===== src/rtl/branch_offset_encoder.sv =====
// Two-stage elastic encoder: (pc, target) -> 12-bit halfword branch immediate with error flags.
// Define OFFSET_SAT_EN to clamp the immediate of out-of-range beats to +4094 / -4096.
module branch_offset_encoder #(
    parameter int CNT_W = 8
) (
    input  logic             clk,
    input  logic             rst_n,
    input  logic             in_valid,
    output logic             in_ready,
    input  logic [15:0]      pc,
    input  logic [15:0]      target,
    output logic             out_valid,
    input  logic             out_ready,
    output logic [11:0]      imm,
    output logic             misaligned,
    output logic             overflow,
    output logic [CNT_W-1:0] err_count
);

    logic             s1_valid_q;
    logic [15:0]      diff_q;
    logic             out_valid_q;
    logic [11:0]      imm_q;
    logic             mis_q;
    logic             ovf_q;
    logic [CNT_W-1:0] cnt_q;

    logic             s2_load;
    logic             accept;
    logic             xfer;
    logic [11:0]      imm_d;
    logic             mis_d;
    logic             ovf_d;

    // S1 moves whenever S2 is loading, so in_ready follows out_ready combinationally.
    assign s2_load  = !out_valid_q || out_ready;
    assign in_ready = rst_n && (!s1_valid_q || s2_load);
    assign accept   = in_valid && in_ready;
    assign xfer     = out_valid_q && out_ready;

    always_comb begin
        mis_d = diff_q[0];
        ovf_d = (diff_q[15:13] != {3{diff_q[12]}});
        imm_d = diff_q[12:1];
`ifdef OFFSET_SAT_EN
        if (ovf_d) begin
            imm_d = diff_q[15] ? 12'h800 : 12'h7FF;
        end
`endif
    end

    always_ff @(posedge clk or negedge rst_n) begin
        if (!rst_n) begin
            s1_valid_q  <= 1'b0;
            diff_q      <= '0;
            out_valid_q <= 1'b0;
            imm_q       <= '0;
            mis_q       <= 1'b0;
            ovf_q       <= 1'b0;
            cnt_q       <= '0;
        end else begin
            if (in_ready) begin
                s1_valid_q <= accept;
            end
            if (accept) begin
                diff_q <= target - pc;
            end
            if (s2_load) begin
                out_valid_q <= s1_valid_q;
                if (s1_valid_q) begin
                    imm_q <= imm_d;
                    mis_q <= mis_d;
                    ovf_q <= ovf_d;
                end
            end
            if (xfer && (mis_q || ovf_q) && (cnt_q != '1)) begin
                cnt_q <= cnt_q + CNT_W'(1);
            end
        end
    end

    assign out_valid  = out_valid_q;
    assign imm        = imm_q;
    assign misaligned = mis_q;
    assign overflow   = ovf_q;
    assign err_count  = cnt_q;

endmodule


===== config.mk =====
export PLATFORM = ihp-sg13g2
export DESIGN_NAME = branch_offset_encoder
export DESIGN_NICKNAME = d
export VERILOG_FILES = /design/src/rtl/branch_offset_encoder.sv
export SDC_FILE = /design/constraint.sdc
export NUM_CORES = 1
export LEC_CHECK = 0
export BUFFER_PORTS_ARGS = -buffer_cell sg13g2_buf_2
export CORE_MARGIN = 35
export CORE_UTILIZATION = 41
export DETAILED_ROUTE_END_ITERATION = 8
export PLACE_DENSITY = 0.65
export SKIP_LAST_GASP = 1
export SLEW_MARGIN = 20
export SYNTH_ARGS = -nofsm -noshare
export SYNTH_HDL_FRONTEND = slang
export SYNTH_SLANG_ARGS = --single-unit

===== constraint.sdc =====
create_clock -name clk -period 1.65 [get_ports clk]
set_clock_uncertainty 0.05 [all_clocks]
set_input_delay 0.165 -clock clk [delete_from_list [all_inputs] [get_ports clk]]
set_output_delay 0.165 -clock clk [all_outputs]
set_load 0.02 [all_outputs]

# Word level (Yosys, flattened, before mapping)

Cells that the tools add are included.

Flip-flop bits (word level): 40
Input bits: 36
Output and inout port bits: 24
Word-level logic and storage cells: 22

Add/sub/neg operators: 2
Equal/unequal tests: 2
Reduce and logical (&&, ||, !) cells: 11

Operators by type and width:

| cell                                        | number |
|---|---|
| subtractor 16 bit                           | 1 |
| adder 8 x 1 -> 8 bit, second input constant | 1 |
| != test 8 bit, second input constant        | 1 |
| logical AND 1 bit                           | 5 |
| logical OR 1 bit                            | 3 |
| != test 3 bit                               | 1 |
| zero test 1 bit                             | 2 |
| AND reduction 2 bit                         | 1 |

# Longest topological paths before layout

Gate-level depths: netlist of the first run.

Word-level depth: 5
Mapped depth: 12
Gate-level depth less buffers: 12

# Worst setup path after synthesis of the first run

Ideal clock, no wire load.

Path kind: input port to flip-flop
Start point: input target[0]
End point: register diff_q[15]
Setup time: 0.127 ns
Data arrival time: 1.620 ns
Required time: 1.473 ns
Slack: -0.147 ns
Stages on the path: 12
Buffers on the path: 0
Cell sequence: nand2b_2 > nand2_2 > a221oi_1 > nor2_2 > a221oi_1 > nor3_1 > a21o_1 > a221oi_1 > o21ai_1 > a221oi_1 > or3_1 > nand3_1

Cells in the longest elaborated chain, start to end: 1

RTL lines:

| element              | RTL line | text |
|---|---|---|
| from (decl)          | 11       | `input logic [15:0] target,` |
| subtractor 16 bit    | 66       | `diff_q <= target - pc;` |
| to (signal assigned) | 66       |  |
| to (decl)            | 21       | `logic [15:0] diff_q;` |

No other way between the ends.
A chain may end at the register's enable or synchronous reset.

# Worst setup path in the final report of the first run

Start point: input target[0]
End point: register diff_q[14]

The elaborated chain is that of the path after synthesis.

==> results of run 1 <==
flip-flops by register name, summed over array words and instances (netlist names):
signal / cells
s1_valid_q: 1
out_valid: 1
err_count: 8
overflow: 1
diff_q: 16
misaligned: 1
imm: 12
per-layer routing:
layer,share of wire,GRT usage,vias to the layer above
Metal2,0.53,0.0836,712
Metal3,0.46,0.0596,4
Metal1,-,-,999
Metal4,0.00082,0,0
Metal5,0,0,-
synth_stat cells:
master	instances	area [sq um]
dfrbpq_1	40	1960
nand2_1	26	189
xnor2_1	21	305
mux2_1	16	290
o21ai_1	16	145
a21oi_1	14	127
nand2b_1	13	118
nor2_1	11	79.8
nor2b_1	10	90.7
inv_1	9	49.0
xor2_1	9	131
a21o_1	6	76.2
nand3_1	6	54.4
a221oi_1	5	72.6
and2_1	4	36.3
buf_1	4	29.0
nor3_1	3	27.2
a22oi_1	1	10.8
and3_1	1	12.7
and4_1	1	14.5
nand2_2	1	10.9
nand2b_2	1	14.5
nand3b_1	1	12.7
nor2_2	1	10.9
nor4_1	1	10.9
or3_1	1	12.7
final cells by class:
type	count	area [sq um]	area share
sequential	40	1960	0.399
multi-input combinational	169	1870	0.380
timing repair buffer	101	904	0.184
clock buffer	9	131	0.0266
inverter	9	49.0	0.00998
repair_timing:
item / 4_1_cts / 5_1_grt
resized for setup: 0 / 4
pin swaps: 5 / 4
endpoints found under the setup margin: 2 / 3
setup buffers: 2 / 3
hold buffers: 0 / 0
power by group:
group	internal (mW)	total (mW)	switching (mW)
sequential	1.73	1.87	0.133
clock	0.199	0.383	0.184
combinational	0.357	0.724	0.367
total	2.29	2.98	0.683
critical path, stage by stage:
cell      delay, ns
buf_16         0.05
nand2b_2       0.09
nand2_2        0.06
a221oi_1       0.18
nor2_2         0.07
a221oi_1       0.17
nor3_2         0.07
a21o_1         0.12
a221oi_1       0.20
o21ai_1        0.11
a221oi_1       0.15
buf_2          0.12
xnor2_1        0.07
o21ai_1        0.07
worst max path at each step:
stage / start / end / slack, ns / depth (start not counted)
3_3_place_gp: target[0] / diff_q[14] / -0.19 / 13
4_1_cts: target[0] / diff_q[14] / -0.008 / 14
2_1_floorplan: target[0] / diff_q[14] / -0.12 / 12
6_report: target[0] / diff_q[14] / 0.02 / 14
5_1_grt: target[0] / diff_q[14] / -0.07 / 14
3_5_place_dp: target[0] / diff_q[14] / -0.28 / 13
cell usage in the layout (no fill, tap or decap), drive strengths merged, types with 9 or more instances in the layout:
cell and n:
buf 110, dfrbpq 40, nand2 27, xnor2 21, o21ai 16, mux2 16, a21oi 14, nand2b 14
nor2 12, nor2b 10, inv 9, xor2 9
cell families (layout without fill, tap and decap cells):
| family | after synthesis | after routing | share of synthesized area |
|---|---|---|---|
| buffers and inverters | 13 | 119 | 0.0201 |
| AND/OR/NAND/NOR | 81 | 81 | 0.179 |
| AO/OA/AOI/OAI | 42 | 42 | 0.111 |
| flip-flops | 40 | 40 | 0.504 |
| XOR/XNOR | 30 | 30 | 0.112 |
| multiplexers | 16 | 16 | 0.0746 |
==> flow_summary_export.csv, run 1 <==
group,metric,value,unit
run_status,status,"completed",
sta,drv_slew,0,
detailed_routing,vias,1715,
detailed_routing,dr.pass1.iters,4,
global_routing,grt_max_degree,9,
detailed_routing,routed_wl,7.35,mm
global_routing,grt_use_total,0.0353,
clock_tree,path_clk_slew,0.04,ns
setup_path,cp-start-kind,"input port",
final_layout,finalNonFillerCells,328,
clock_tree,clockBufferDepth,2,
sta,drv_fanout,0,
setup_path,rr_endpoint,"diff_q[13]",
placed_design,dp_hpwl,6.36,mm
setup_path,r2r_setup_slack,0.43,ns
pwr,peakVddDrop,0.00414,V
detailed_routing,wl_metal4,6,um
floorplan,die_area,28000,sq um
sta,whs,0.129,ns
placed_design,pre_cts_ws,-0.276,ns
sta,setup-violations-final,0,
final_layout,fin_nets,366,
setup_path,crit_fanout,3,
floorplan,coreArea,9160,sq um
global_routing,grt_pass1_wl,10.9,mm
logic_synthesis,synth-seq-area-share,0.504,
placed_design,place.gp.congestion,0.533,
min_path,hp-start,"out_ready",
placed_design,dp.cells,314,
setup_path,crit-reg2reg-launch,"out_valid",
clock_tree,cts_tree,"done",
detailed_routing,drc,0,
setup_path,arrival,1.67,ns
floorplan,die_w,167,um
floorplan,initial_core_util,0.425,
sta,layout_min_cycle_time,1.63,ns
global_routing,grt_pass1_vias,1766,
placed_design,port_buffers,59,
logic_synthesis,synth_seq_cells,40,
clock_tree,clock-sinks,40,
clock_tree,cts_inserted_buffers,9,
final_layout,diodes,0,
floorplan,fp.dieH,167,um
sta,post-route-period-util,0.989,
sta,relSlewSlack,0.905,
min_path,hold_end,"out_valid",
setup_path,end_kind,"flip-flop",
detailed_routing,drt_iter0_markers,53,
detailed_routing,ant_nets,0,
final_layout,syn_to_final_growth,26.2,%
sta,final_hold_viol_count,0,
logic_synthesis,syn_avg_cell_area,17.5,sq um
global_routing,grt_overflow,0,
final_layout,layout-drive-gt1-share,0.235,
floorplan,io-pin-count,60,
sta,rsz0062_at_grt,"true",
floorplan,taps,0,
pwr,leakagePower,289,nW
sta,tightest_slew,0.237,ns
detailed_routing,routed-wl-metal3,3.41,mm
pwr,cellPowerDensity,606,nW/um^2
sta,fin_ws,0.0184,ns
setup_path,rr_worst_depth,7,
setup_path,crit_type,"in -> reg",
final_layout,fin_util,0.536,
logic_synthesis,synthesis.area,3890,sq um
final_layout,final_area,4910,sq um
clock_tree,htreeDepth,3,
global_routing,antenna_found_initial,0,
clock_tree,clk_latency,0.22,ns
logic_synthesis,postSynthCellCount,222,
logic_synthesis,synth_cell_types,26,
placed_design,place_area,4680,sq um
final_layout,num-fill-cells,539,
floorplan,row_count,25,
logic_synthesis,yosysWarnings,1,
min_path,hold_path.class,"in -> reg",
sta,max_freq,613,MHz
clock_tree,cts_root_buf,"buf_4",
setup_path,worst-endpoint-required,1.69,ns
job,cap_viol_max_count,0,
min_path,holdPathStages,3,
sta,tns,0,ns
logic_synthesis,syn_nets,258,
detailed_routing,wire_per_inst,22.4,um
detailed_routing,wl_metal2,3.93,mm
pwr,total_power,2.98,mW
detailed_routing,vias_per_cell,5.23,
(Power assumes the default switching activity.)
==> run 2, diff against run 1 <==
- GPL_TIMING_DRIVEN: unset -> 0
==> flow_summary_export.csv, run 2 (synthesized netlist as in run 1, its figures left out) <==
group,metric,value,unit
floorplan,die_area,28000,sq um
pwr,leakagePower,300,nW
pwr,cellPowerDensity,620,nW/um^2
setup_path,arrival,1.75,ns
floorplan,die_w,167,um
detailed_routing,drt_iter0_markers,65,
setup_path,crit_path_top_delay_cell,"a221oi_1",
detailed_routing,wl_metal4,55,um
global_routing,antenna_found_initial,0,
clock_tree,clk_latency,0.22,ns
detailed_routing,vias_per_cell,5.37,
final_layout,diodes,0,
final_layout,final_cell_mix,"buf_2, dfrbpq_1, buf_1",
floorplan,taps,0,
detailed_routing,drc,0,
sta,fin_ws,-0.0428,ns
sta,drv_slew,0,
setup_path,end_kind,"flip-flop",
final_layout,fin_nets,354,
final_layout,final_common_cell,"buf_2",
detailed_routing,dr.pass1.iters,4,
clock_tree,cts_tree,"done",
final_layout,largest_reg_flops,16,
job,cap_viol_max_count,0,
floorplan,row_count,25,
sta,final_hold_viol_count,0,
setup_path,worst-endpoint-required,1.70,ns
placed_design,port_buffers,59,
setup_path,crit_fanout,3,
detailed_routing,wire_per_inst,25.2,um
sta,tightest_slew,0.230,ns
global_routing,grt_overflow,0,
final_layout,layout-drive-gt1-share,0.256,
pwr,p_clk_frac,0.133,
detailed_routing,routed-wl-metal3,3.50,mm
detailed_routing,wl_metal2,4.41,mm
sta,post-route-period-util,1.03,
global_routing,grt_pass1_vias,1793,
clock_tree,htreeDepth,3,
sta,rsz0062_at_grt,"true",
pwr,combPwrFrac,0.243,
final_layout,fin_util,0.528,
setup_path,cp-start-kind,"input port",
sta,setup-violations-final,2,
run_status,status,"finished with violations",
run_status,violations,"setup timing",
clock_tree,cts_inserted_buffers,9,
final_layout,finalNonFillerCells,316,
floorplan,fp.dieH,167,um
floorplan,io-pin-count,60,
pwr,p_int,2.29,mW
setup_path,cpMostUsedCell,"a221oi_1",
setup_path,cpPeakStageDelay,0.19,ns
global_routing,grt_max_degree,9,
pwr,switching_share,0.235,
pwr,peakVddDrop,0.00528,V
final_layout,syn_to_final_growth,24.3,%
clock_tree,clock-sinks,40,
detailed_routing,routed_wl,7.96,mm
min_path,hold_path.class,"in -> reg",
setup_path,crit_type,"in -> reg",
placed_design,dp_hpwl,6.48,mm
clock_tree,cts_root_buf,"buf_4",
final_layout,top_register,"diff_q",
global_routing,grt_use_total,0.0380,
pwr,net-switching-power,0.704,mW
floorplan,initial_core_util,0.425,
placed_design,place.gp.congestion,0.534,
sta,relSlewSlack,0.908,
detailed_routing,ant_nets,0,
clock_tree,clockBufferDepth,2,
placed_design,dp.cells,292,
detailed_routing,vias,1697,
pwr,seqPwrFrac,0.624,
clock_tree,path_clk_slew,0.04,ns
final_layout,num-fill-cells,518,
sta,max_freq,591,MHz
sta,layout_min_cycle_time,1.69,ns
sta,drv_fanout,0,
floorplan,coreArea,9160,sq um
global_routing,grt_pass1_wl,11.8,mm
setup_path,path_cells,"buf_16, nand2b_2, nand2b_1, a221oi_1, nor2_2, a221oi_1, nor3_2, a21o_1, a221oi_1, o21ai_1, a221oi_1, buf_2, or3_1, nand3_1",
clock_tree,postCtsHoldBufs,0,
-- run 2: final timing paths --
check                        endpoint      start  depth (start not counted)  slack (ns)
max                        diff_q[15]  target[3]                         14       -0.04
min                         out_valid  out_ready                          3        0.14
max reg2reg                 diff_q[8]  out_valid                          9        0.31
min reg2reg                 diff_q[4]  diff_q[4]                          2        0.24
max in group asynchronous   diff_q[4]      rst_n                          4        0.78
min in group asynchronous      imm[8]      rst_n                          2        0.22
-- run 2: critical path, delay by kind of cell --
kind	cells	cell delay (ns)
buffers and inverters	2	0.17
AOI/OAI and AO/OA	6	0.97
and+or+nand+nor	6	0.44
-- run 2: final cells by class --
cell class	count	area (sq um)	area share
timing repair buffer	85	789	0.163
clock buffer	9	131	0.0270
inverter	9	49.0	0.0101
sequential	40	1960	0.405
buffer	4	29.0	0.00601
multi-input combinational	169	1880	0.388
-- run 2: what timing repair did --
item,in CTS,in global routing
setup buffers,17,11
endpoints found under the hold margin,0,0
endpoints found under the setup margin,9,11
resized for setup,5,7
pin swaps,11,8
-- run 2: power groups by stage --
stage,Sequential (mW),Combinational [mW],Clock [mW]
final,1.87,0.727,0.400
after global routing,1.90,0.804,0.441
after CTS,1.88,0.747,0.409
after detailed placement,1.89,0.724,0
after global placement,1.88,0.703,0
after floorplan,1.98,0.299,0
-- run 2: per-stage QoR --
stage	power (mW)	area, sq um	worst slack [ns]	TNS (ns)	hold WS, ns
5_1_grt	3.15	4830	-0.161	-0.357	0.130
3_5_place_dp	2.61	4510	-0.423	-4.29	0.228
2_1_floorplan	2.27	3900	-0.117	-0.225	0.212
6_report	2.99	4830	-0.0428	-0.0844	0.142
4_1_cts	3.03	4800	-0.0282	-0.0554	0.112
3_3_place_gp	2.58	4430	-0.392	-1.56	0.221
-- run 2: layer usage --
| layer | share of wire | track usage | vias to the layer above |
|---|---|---|---|
| Metal5 | 0 | 0 | - |
| Metal4 | 0.0069 | 0 | 0 |
| Metal3 | 0.44 | 0.0601 | 14 |
| Metal2 | 0.55 | 0.0953 | 703 |
| Metal1 | - | - | 980 |
